## src/rtl/gpu_fb_pkg.sv

```systemverilog
// Shared framebuffer-writer definitions: screen geometry defaults, write FSM states,
// and the linear address / saturating counter helpers.
package gpu_fb_pkg;

  localparam int DEF_SCREEN_W = 640;
  localparam int DEF_SCREEN_H = 480;
  localparam int DEF_ADDR_W   = 19;
  localparam int DEF_COLOR_W  = 16;

  typedef enum logic {
    WR_IDLE  = 1'b0,
    WR_WRITE = 1'b1
  } wr_state_e;

  // Row-major linear address; the caller truncates to its framebuffer address width.
  function automatic logic [31:0] fb_addr(input logic [15:0] x, input logic [15:0] y,
                                          input int unsigned w);
    return 32'(y) * 32'(w) + 32'(x);
  endfunction

  function automatic logic [31:0] sat_inc32(input logic [31:0] v);
    return (v == 32'hFFFF_FFFF) ? v : v + 32'd1;
  endfunction

endpackage

```

## src/rtl/fb_wr_fifo.sv

```systemverilog
// Small synchronous write buffer holding {address, colour} entries between the
// clip stage and the memory write FSM.
module fb_wr_fifo #(
  parameter int DEPTH = 4,
  parameter int WIDTH = 35
) (
  input  logic             clk,
  input  logic             rst_n,
  input  logic             push,
  input  logic [WIDTH-1:0] wdata,
  input  logic             pop,
  output logic [WIDTH-1:0] rdata,
  output logic             full,
  output logic             empty
);

  localparam int PTR_W = (DEPTH > 1) ? $clog2(DEPTH) : 1;

  logic [WIDTH-1:0] mem_q [DEPTH];
  logic [WIDTH-1:0] mem_d [DEPTH];
  logic [PTR_W-1:0] wr_ptr_q, wr_ptr_d;
  logic [PTR_W-1:0] rd_ptr_q, rd_ptr_d;
  logic [PTR_W:0]   count_q, count_d;
  logic             push_ok;
  logic             pop_ok;

  assign full    = (count_q == (PTR_W+1)'(DEPTH));
  assign empty   = (count_q == '0);
  assign rdata   = mem_q[rd_ptr_q];
  assign push_ok = push & ~full;
  assign pop_ok  = pop & ~empty;

  always_comb begin
    mem_d    = mem_q;
    wr_ptr_d = wr_ptr_q;
    rd_ptr_d = rd_ptr_q;
    count_d  = count_q;
    if (push_ok) begin
      mem_d[wr_ptr_q] = wdata;
      wr_ptr_d        = wr_ptr_q + 1'b1;
    end
    if (pop_ok) begin
      rd_ptr_d = rd_ptr_q + 1'b1;
    end
    // Simultaneous push and pop leaves the occupancy unchanged.
    case ({push_ok, pop_ok})
      2'b10:   count_d = count_q + 1'b1;
      2'b01:   count_d = count_q - 1'b1;
      default: count_d = count_q;
    endcase
  end

  always_ff @(posedge clk or negedge rst_n) begin
    if (!rst_n) begin
      for (int i = 0; i < DEPTH; i++) mem_q[i] <= '0;
      wr_ptr_q <= '0;
      rd_ptr_q <= '0;
      count_q  <= '0;
    end else begin
      mem_q    <= mem_d;
      wr_ptr_q <= wr_ptr_d;
      rd_ptr_q <= rd_ptr_d;
      count_q  <= count_d;
    end
  end

endmodule

```

## src/rtl/fragment_fb_writer.sv

```systemverilog
// Rasterizer fragment sink: clips to the screen, buffers {addr,colour} writes and drives
// single-beat framebuffer writes over req/ack, pulsing done once a triangle is fully written.
module fragment_fb_writer
  import gpu_fb_pkg::*;
#(
  parameter int SCREEN_W   = DEF_SCREEN_W,
  parameter int SCREEN_H   = DEF_SCREEN_H,
  parameter int ADDR_W     = DEF_ADDR_W,
  parameter int COLOR_W    = DEF_COLOR_W,
  parameter int FIFO_DEPTH = 4
) (
  input  logic               clk,
  input  logic               rst_n,
  input  logic               start,
  input  logic               pix_valid,
  output logic               pix_ready,
  input  logic [15:0]        pix_x,
  input  logic [15:0]        pix_y,
  input  logic [COLOR_W-1:0] pix_color,
  input  logic               raster_done,
  output logic               mem_wr_req,
  output logic [ADDR_W-1:0]  mem_wr_addr,
  output logic [COLOR_W-1:0] mem_wr_data,
  input  logic               mem_wr_ack,
  output logic               done,
  output logic [31:0]        pix_written,
  output logic [31:0]        pix_clipped
);

  localparam int ENTRY_W = ADDR_W + COLOR_W;

  wr_state_e          state_q, state_d;
  logic               req_q, req_d;
  logic [ADDR_W-1:0]  addr_q, addr_d;
  logic [COLOR_W-1:0] data_q, data_d;
  logic               ready_en_q, ready_en_d;
  logic               pending_q, pending_d;
  logic [31:0]        written_q, written_d;
  logic [31:0]        clipped_q, clipped_d;

  logic               fifo_full;
  logic               fifo_empty;
  logic               fifo_pop;
  logic               fifo_push;
  logic [ENTRY_W-1:0] fifo_wdata;
  logic [ENTRY_W-1:0] fifo_rdata;
  logic               accept;
  logic               clip;
  logic               wr_evt;
  logic               done_now;

  // Held low through reset and the first clock after it so the source sees a clean start.
  assign pix_ready  = ready_en_q & ~fifo_full;
  assign accept     = pix_valid & pix_ready;
  assign clip       = (32'(pix_x) >= 32'(SCREEN_W)) | (32'(pix_y) >= 32'(SCREEN_H));
  assign fifo_push  = accept & ~clip;
  assign fifo_wdata = {ADDR_W'(fb_addr(pix_x, pix_y, SCREEN_W)), pix_color};
  assign wr_evt     = (state_q == WR_WRITE) & mem_wr_ack;

  fb_wr_fifo #(
    .DEPTH (FIFO_DEPTH),
    .WIDTH (ENTRY_W)
  ) u_fifo (
    .clk   (clk),
    .rst_n (rst_n),
    .push  (fifo_push),
    .wdata (fifo_wdata),
    .pop   (fifo_pop),
    .rdata (fifo_rdata),
    .full  (fifo_full),
    .empty (fifo_empty)
  );

  always_comb begin
    state_d  = state_q;
    req_d    = req_q;
    addr_d   = addr_q;
    data_d   = data_q;
    fifo_pop = 1'b0;
    case (state_q)
      WR_IDLE: begin
        if (!fifo_empty) begin
          fifo_pop         = 1'b1;
          {addr_d, data_d} = fifo_rdata;
          req_d            = 1'b1;
          state_d          = WR_WRITE;
        end
      end
      WR_WRITE: begin
        // Chain straight into the next entry on ack so a held ack gives one write per cycle.
        if (mem_wr_ack) begin
          if (!fifo_empty) begin
            fifo_pop         = 1'b1;
            {addr_d, data_d} = fifo_rdata;
          end else begin
            req_d   = 1'b0;
            state_d = WR_IDLE;
          end
        end
      end
      default: begin
        req_d   = 1'b0;
        state_d = WR_IDLE;
      end
    endcase
  end

  always_comb begin
    ready_en_d = 1'b1;
    done_now   = pending_q & fifo_empty & (state_q == WR_IDLE) & ~accept;
    pending_d  = start ? raster_done : (raster_done | (pending_q & ~done_now));
    written_d  = start ? 32'd0 : written_q;
    clipped_d  = start ? 32'd0 : clipped_q;
    // The start clear is applied before this cycle's events so they still count.
    if (wr_evt) written_d = sat_inc32(written_d);
    if (accept && clip) clipped_d = sat_inc32(clipped_d);
  end

  always_ff @(posedge clk or negedge rst_n) begin
    if (!rst_n) begin
      state_q    <= WR_IDLE;
      req_q      <= 1'b0;
      addr_q     <= '0;
      data_q     <= '0;
      ready_en_q <= 1'b0;
      pending_q  <= 1'b0;
      written_q  <= '0;
      clipped_q  <= '0;
    end else begin
      state_q    <= state_d;
      req_q      <= req_d;
      addr_q     <= addr_d;
      data_q     <= data_d;
      ready_en_q <= ready_en_d;
      pending_q  <= pending_d;
      written_q  <= written_d;
      clipped_q  <= clipped_d;
    end
  end

  assign mem_wr_req  = req_q;
  assign mem_wr_addr = addr_q;
  assign mem_wr_data = data_q;
  assign done        = done_now;
  assign pix_written = written_q;
  assign pix_clipped = clipped_q;

endmodule

```

## config.mk

```make
export PLATFORM = asap7
export DESIGN_NAME = fragment_fb_writer
export DESIGN_NICKNAME = d
export VERILOG_FILES = /design/src/rtl/gpu_fb_pkg.sv /design/src/rtl/fb_wr_fifo.sv /design/src/rtl/fragment_fb_writer.sv
export SDC_FILE = /design/constraint.sdc
export NUM_CORES = 1
export LEC_CHECK = 0
export BUFFER_PORTS_ARGS = -buffer_cell BUFx2_ASAP7_75t_R
export CAP_MARGIN = 5
export CORE_MARGIN = 1.2
export CORE_UTILIZATION = 45
export CORNER = BC
export DETAILED_ROUTE_END_ITERATION = 10
export PLACE_DENSITY = 0.72
export SLEW_MARGIN = 20
export SYNTH_ARGS = -nofsm -noshare
export SYNTH_HDL_FRONTEND = slang
export SYNTH_HIERARCHICAL = 1
export SYNTH_MINIMUM_KEEP_SIZE = 0
export SYNTH_SLANG_ARGS = --single-unit
```

## constraint.sdc

```tcl
# times in ps, capacitances in fF
create_clock -name clk -period 440 [get_ports clk]
set_input_delay 66 -clock clk [delete_from_list [all_inputs] [get_ports clk]]
set_output_delay 66 -clock clk [all_outputs]
set_load 1 [all_outputs]
```

==> results.json, run 1 <==
{
  "worst_slew_pin_slew_ps": 175,
  "ys_seq_elements": 250,
  "hold_violations": 0,
  "crit_fanout": 10,
  "ys_warn_count": 33,
  "grt_pass1_vias": 13000,
  "grt_usage": 0.0849,
  "rsz0062_at_grt": "no",
  "cp-start-kind": "input port",
  "power_mw": 2.47,
  "clock_sink_count": 250,
  "row_count": 78,
  "ys_seq_area_frac": 0.458,
  "path_class": "input port to register",
  "slowest_delay_ps": 30,
  "drive_gt1_frac": 0.254,
  "syn_area_per_cell_sq_um": 0.137,
  "endpoint": "u_fifo/mem_q[104]$_DFFE_PN0P_",
  "via_per_inst": 6.91,
  "r2r-end": "pix_clipped[15]$_DFF_PN0_",
  "instances_no_fill": 2034,
  "insertion_delay_ps": 66,
  "yosys.cell_types.count": 43,
  "power_leakage_nw": 124,
  "firstDrtPassIters": 4,
  "powerDensity_nw_per_um2": 10600,
  "crit_arrival_ps": 383,
  "n_antenna_cell": 0,
  "fin_worst_skew_ps": 6.23,
  "die-area_sq_um": 569,
  "die_y_um": 23.9,
  "slowest_stage": "FAx1",
  "routed-via-count": 14000,
  "final_util": 0.520,
  "final-setup-viol-count": 0,
  "ff2ff_setup_slack_ps": 108,
  "postCtsSetupBuffers": 0,
  "start_util": 0.460,
  "final_nets": 1929,
  "drv_cap": 0,
  "synth_top_area_share": 0.458,
  "layout_min_cycle_time_ps": 337,
  "post-dp-hpwl_mm": 2.76,
  "htreeDepth": 1,
  "crit_start": "pix_y[3]",
  "slew_headroom": 0.454,
  "cp-end-kind": "register",
  "reg2reg_depth": 11,
  "place.port_buffers": 155,
  "core_area_sq_um": 450,
  "max_freq_mhz": 2970,
  "worst_path_most_repeated_cell": "AND3x1",
  "drv_slew": 0,
  "cts_buffer_depth": 3,
  "status": "finished clean",
  "required_ps": 486,
  "synth_top_cell_by_area": "DFFASRHQNx1",
  "grt_start_max_net_pins": 119,
  "clkTransAtPathRegs_ps": 15,
  "fp.dieW_um": 23.9,
  "fin_crit_sh": 0.765,
  "cp.depth": 15,
  "area_growth_pct": 13.0,
  "root_buffer": "BUFx8",
  "ant_nets": 0,
  "finalSetupTns_ps": 0,
  "grt.overflow.total": 0,
  "yosys-top-cells-area": "DFFASRHQNx1, AO21x1, NOR2x1",
  "place_congestion": 0.559,
  "netlist_area_sq_um": 207,
  "path_buf_inv": 2,
  "cts_tree": "done",
  "min-delay-path-class": "input port to register",
  "drtIter0Drc": 340,
  "drc": 0,
  "post-place-cells": 2007,
  "crit_chain": "BUFx2, XOR2x2, AND3x1, FAx1, INVx1, AO22x1, AND3x1, OR3x1, AO22x1, AO32x1, AO21x1, XNOR2x2, XNOR2x2, AND3x1, AO21x1",
  "avgRoutedWirePerCell_um": 2.01,
  "worstReg2RegStart": "u_fifo/count_q[0]$_DFFE_PN0P_",
  "vdd_ir_drop_max_mv": 6.48,
  "grt_first_pass_wirelength_mm": 6.49,
  "synthCells": 1514,
  "cts_buffers": 15,
  "wirelength_mm": 4.09,
  "io_pins": 156,
  "cpLargestDelayFamily": "compound AO/OA/AOI/OAI gates"
}
metrics by stage:
| stage | area (sq um) | setup WS, ps | hold WS [ps] |
|---|---|---|---|
| after detailed placement | 228 | 41.9 | 42.5 |
| after global placement | 228 | 45.2 | 43.1 |
| after CTS | 233 | 105 | 5.84 |
| after global routing | 234 | 96.0 | 6.04 |
| final | 234 | 103 | 8.42 |
| after floorplan | 218 | 56.8 | 39.4 |
layout make-up:
| cell class | count | area, sq um |
|---|---|---|
| inverters | 236 | 10.3 |
| clock buffers | 18 | 4.96 |
| tie cells | 251 | 11.0 |
| flip-flops and latches | 250 | 94.8 |
| well taps | 156 | 4.55 |
| clock inverters | 6 | 0.525 |
| fillers | 2375 | 216 |
| multi-input cells | 937 | 93.6 |
| repair buffers | 180 | 14.3 |
per-layer routing:
layer | up-vias | wire, um | track usage
M7 | - | 0 | 0
M6 | 0 | 0 | 0
M5 | 0 | 130 | 0.0168
M4 | 123 | 349 | 0.0163
M3 | 745 | 2040 | 0.176
M2 | 7847 | 1570 | 0.206
M1 | 5332 | - | -
Yosys cell counts (all sizes together):
cell type,instances
AO21,253
OA22,1
OR5,9
AOI21,6
XOR2,17
FA,4
AOI211,2
AND2,58
XNOR2,57
OAI22,1
AO22,5
DFFASRHQN,250
BUF,89
OAI21,20
OR4,31
OA31,2
NOR2,181
OR3,41
AND4,3
OA221,1
NOR3,2
INV,236
NAND2,66
OR2,22
AO221,3
OA211,48
OA21,18
AO32,2
TIEHI,2
AND3,73
MAJ,9
AOI22,2
cell usage in the layout (no fill, tap or decap), types with 21 or more instances in the layout:
cell type	count
AND2x2	58
AND3x1	71
AO21x1	223
AO21x2	30
BUFx2	155
DFFASRHQNx1	250
INVx1	236
NAND2x1	63
NOR2x1	181
OA211x2	48
OR2x2	21
OR3x1	39
OR4x1	30
TIEHIx1	251
XNOR2x2	57
cells by family (layout without fill, tap and decap cells):
family / Yosys count / in the layout / share of synthesized area
and+or+nand+nor: 486 / 486 / 0.211
AOI/OAI and AO/OA: 364 / 364 / 0.174
buffers and inverters: 325 / 440 / 0.0900
DFF: 250 / 250 / 0.458
xor gates and xnor gates: 74 / 74 / 0.0573
adders and majority gates: 13 / 13 / 0.00964
other: 2 / 251 / 0.000422
worst min path at each step:
stage | from | end | slack [ps] | cells past startpoint
2_1_floorplan | pix_written[31]$_DFF_PN0_ | pix_written[31]$_DFF_PN0_ | 39 | 1
3_3_place_gp | pix_clipped[31]$_DFF_PN0_ | pix_clipped[31]$_DFF_PN0_ | 43 | 1
3_5_place_dp | pix_clipped[31]$_DFF_PN0_ | pix_clipped[31]$_DFF_PN0_ | 43 | 1
4_1_cts | mem_wr_ack | state_q$_DFF_PN0_ | 6 | 2
5_1_grt | mem_wr_ack | state_q$_DFF_PN0_ | 6 | 2
6_report | mem_wr_ack | state_q$_DFF_PN0_ | 8 | 2
power by group:
group	switching, mW	internal (mW)
clock	0.308	0.324
combinational	0.517	0.539
sequential	0.0309	0.754
total	0.856	1.62
flip-flops by register name, indices dropped and copies added (netlist names):
signal,count
mem_wr_req,1
u_fifo/count_q,3
pix_written,32
u_fifo/rd_ptr_q,2
pending_q,1
pix_clipped,32
u_fifo/wr_ptr_q,2
u_fifo/mem_q,140
mem_wr_addr,19
state_q,1
mem_wr_data,16
ready_en_q,1
what timing repair did:
action | 4_1_cts | 5_1_grt
hold buffers | 0 | 1
endpoints found under the hold margin | 0 | 14
resized for setup | 0 | 0
No activity file was read; power rests on OpenSTA's default activity.
==> inputs of run 2 (changes only) <==
--- a/config.mk
+++ b/config.mk
@@ -11,7 +11,7 @@
 export CORE_UTILIZATION = 45
 export CORNER = BC
 export DETAILED_ROUTE_END_ITERATION = 10
-export PLACE_DENSITY = 0.72
+export PLACE_DENSITY = 0.75
 export SLEW_MARGIN = 20
 export SYNTH_ARGS = -nofsm -noshare
 export SYNTH_HDL_FRONTEND = slang
==> constraint.sdc (replaced) <==
# times in ps, capacitances in fF
create_clock -name clk -period 290 [get_ports clk]
set_input_delay 43.5 -clock clk [delete_from_list [all_inputs] [get_ports clk]]
set_output_delay 43.5 -clock clk [all_outputs]
set_load 1 [all_outputs]
==> results.json, run 2 (synthesized netlist as in run 1, its figures left out) <==
{
  "status": "finished clean",
  "final_common_cell": "TIEHIx1",
  "holdWs_ps": 5.81,
  "cp-start-kind": "register",
  "min-delay-path-class": "input port to register",
  "seqPwrFrac": 0.305,
  "place.port_buffers": 155,
  "crit_start": "u_fifo/count_q[1]$_DFFE_PN0P_",
  "vdd_ir_drop_max_mv": 8.33,
  "fin_worst_skew_ps": 8.64,
  "multi_input_area_sq_um": 94.0,
  "power_mw": 3.92,
  "final_util": 0.552,
  "layout_min_cycle_time_ps": 285,
  "grt_start_max_net_pins": 65,
  "final_nets": 2088,
  "required_ps": 339,
  "root_buffer": "BUFx8",
  "cts_buffers": 15,
  "pwr-share-comb": 0.432,
  "insertion_delay_ps": 66,
  "p_clk_frac": 0.263,
  "post-dp-hpwl_mm": 3.01,
  "clock_sink_count": 250,
  "drv_cap": 0,
  "drtIter0Drc": 334,
  "area_growth_pct": 20.1,
  "drive_gt1_frac": 0.316,
  "dpl_cell_area_sq_um": 240,
  "via_per_inst": 6.72,
  "wirelength_mm": 4.18,
  "io_pins": 156,
  "largest-register": "u_fifo/mem_q",
  "p_int_mw": 2.58,
  "n_antenna_cell": 0,
  "p_sw_mw": 1.33,
  "final-setup-viol-count": 0,
  "die-area_sq_um": 569,
  "sw_frac_of_total": 0.341,
  "largest_reg_flops": 140,
  "ant_nets": 0,
  "firstDrtPassIters": 4,
  "clkTransAtPathRegs_ps": 17,
  "worst_slew_pin_slew_ps": 142,
  "rsz0062_at_grt": "no",
  "drv_slew": 0,
  "path_class": "register to register",
  "grt_pass1_vias": 13700,
  "die_y_um": 23.9,
  "layout_common_cells": "TIEHIx1, DFFASRHQNx1, INVx1",
  "htreeDepth": 1,
  "start_util": 0.460,
  "routed-via-count": 14800,
  "grt_first_pass_wirelength_mm": 6.69,
  "max_freq_mhz": 3510,
  "place_congestion": 0.564,
  "fin_crit_sh": 0.982,
  "fp.dieW_um": 23.9,
  "grt_usage": 0.0875,
  "crit_fanout": 5,
  "num-fill-cells": 2335,
  "cts_tree": "done",
  "worstReg2RegStart": "u_fifo/count_q[1]$_DFFE_PN0P_",
  "power_leakage_nw": 141,
  "row_count": 78,
  "cp-end-kind": "register",
  "finalInstanceArea_sq_um": 249,
  "cts_buffer_depth": 3,
  "layout.area.seq_sq_um": 94.8,
  "hold_path_startpoint": "pix_color[1]",
  "core_area_sq_um": 450,
  "hold_violations": 0,
  "pre_cts_ws_ps": -54.6,
  "fin_ws_ps": 5.14,
  "grt.overflow.total": 0,
  "crit_arrival_ps": 334,
  "avgRoutedWirePerCell_um": 1.90,
  "powerDensity_nw_per_um2": 15700,
  "drc": 0,
  "slew_headroom": 0.555
}
[run 2: cell count changes in the layout (fill, tap and decap cells not counted), moves of 3 or more]
cell,change
BUFx12,+3
BUFx3,+122
BUFx6f,+12
BUFx2,+28
[run 2: worst paths after layout]
kind,end,slack [ps],cells past startpoint
worst max-delay path,pix_clipped[15]$_DFF_PN0_,5,11
worst min-delay path,u_fifo/mem_q[106]$_DFFE_PN0P_,6,3
worst max register to register,pix_clipped[15]$_DFF_PN0_,5,11
worst min register to register,pix_written[31]$_DFF_PN0_,43,1
max in group asynchronous,u_fifo/count_q[0]$_DFFE_PN0P_,177,4
min in group asynchronous,mem_wr_addr[6]$_DFFE_PN0P_,8,3
[run 2: through the flow]
| step | instances | TNS [ps] |
|---|---|---|
| floorplan | 1763 | -520 |
| detailed placement | 2136 | -783 |
| finish | 2195 | 0 |
| global placement | 2136 | -713 |
| global route | 2195 | 0 |
| CTS | 2192 | 0 |
[run 2: what timing repair did]
action                     in CTS  in global routing
setup endpoints to repair       6                  3
setup buffers                   2                  2
pin swaps                       5                  4
hold buffers                   28                  1
gates resized for setup         3                  2
hold endpoints to repair      112                  6
[run 2: cell type report]
class	instances	share of cell area
clock buffer	22	0.0230
clock inverter	4	0.00152
inverter	236	0.0416
multi-input combinational	937	0.378
sequential	250	0.381
tap	156	0.0183
tie	251	0.0441
timing repair buffer	339	0.113
[run 2: power by group through the flow]
stage	Sequential (mW)	Combinational (mW)	Clock, mW
after floorplan	1.20	1.34	0
after global placement	1.22	1.66	0
after detailed placement	1.22	1.68	0
after CTS	1.20	1.69	1.04
after global routing	1.20	1.78	1.07
final	1.19	1.69	1.03
[run 2: per-layer routing]
metal	vias up	GRT usage	wire length (um)
M1	5652	-	-
M2	8124	0.207	1540
M3	841	0.187	2110
M4	142	0.0141	383
M5	0	0.0167	138
M6	0	0	0
M7	-	0	0
[run 2: worst max-delay path: stages, from the launching register on]
cell	delay, ps
DFFASRHQNx1	52
NAND2x2	16
NOR2x2	12
NOR2x2	12
AND2x4	15
OA21x2	20
NAND2x2	10
OR2x6	22
OR5x2	37
OR5x2	38
NAND2x1	9
AND3x2	21
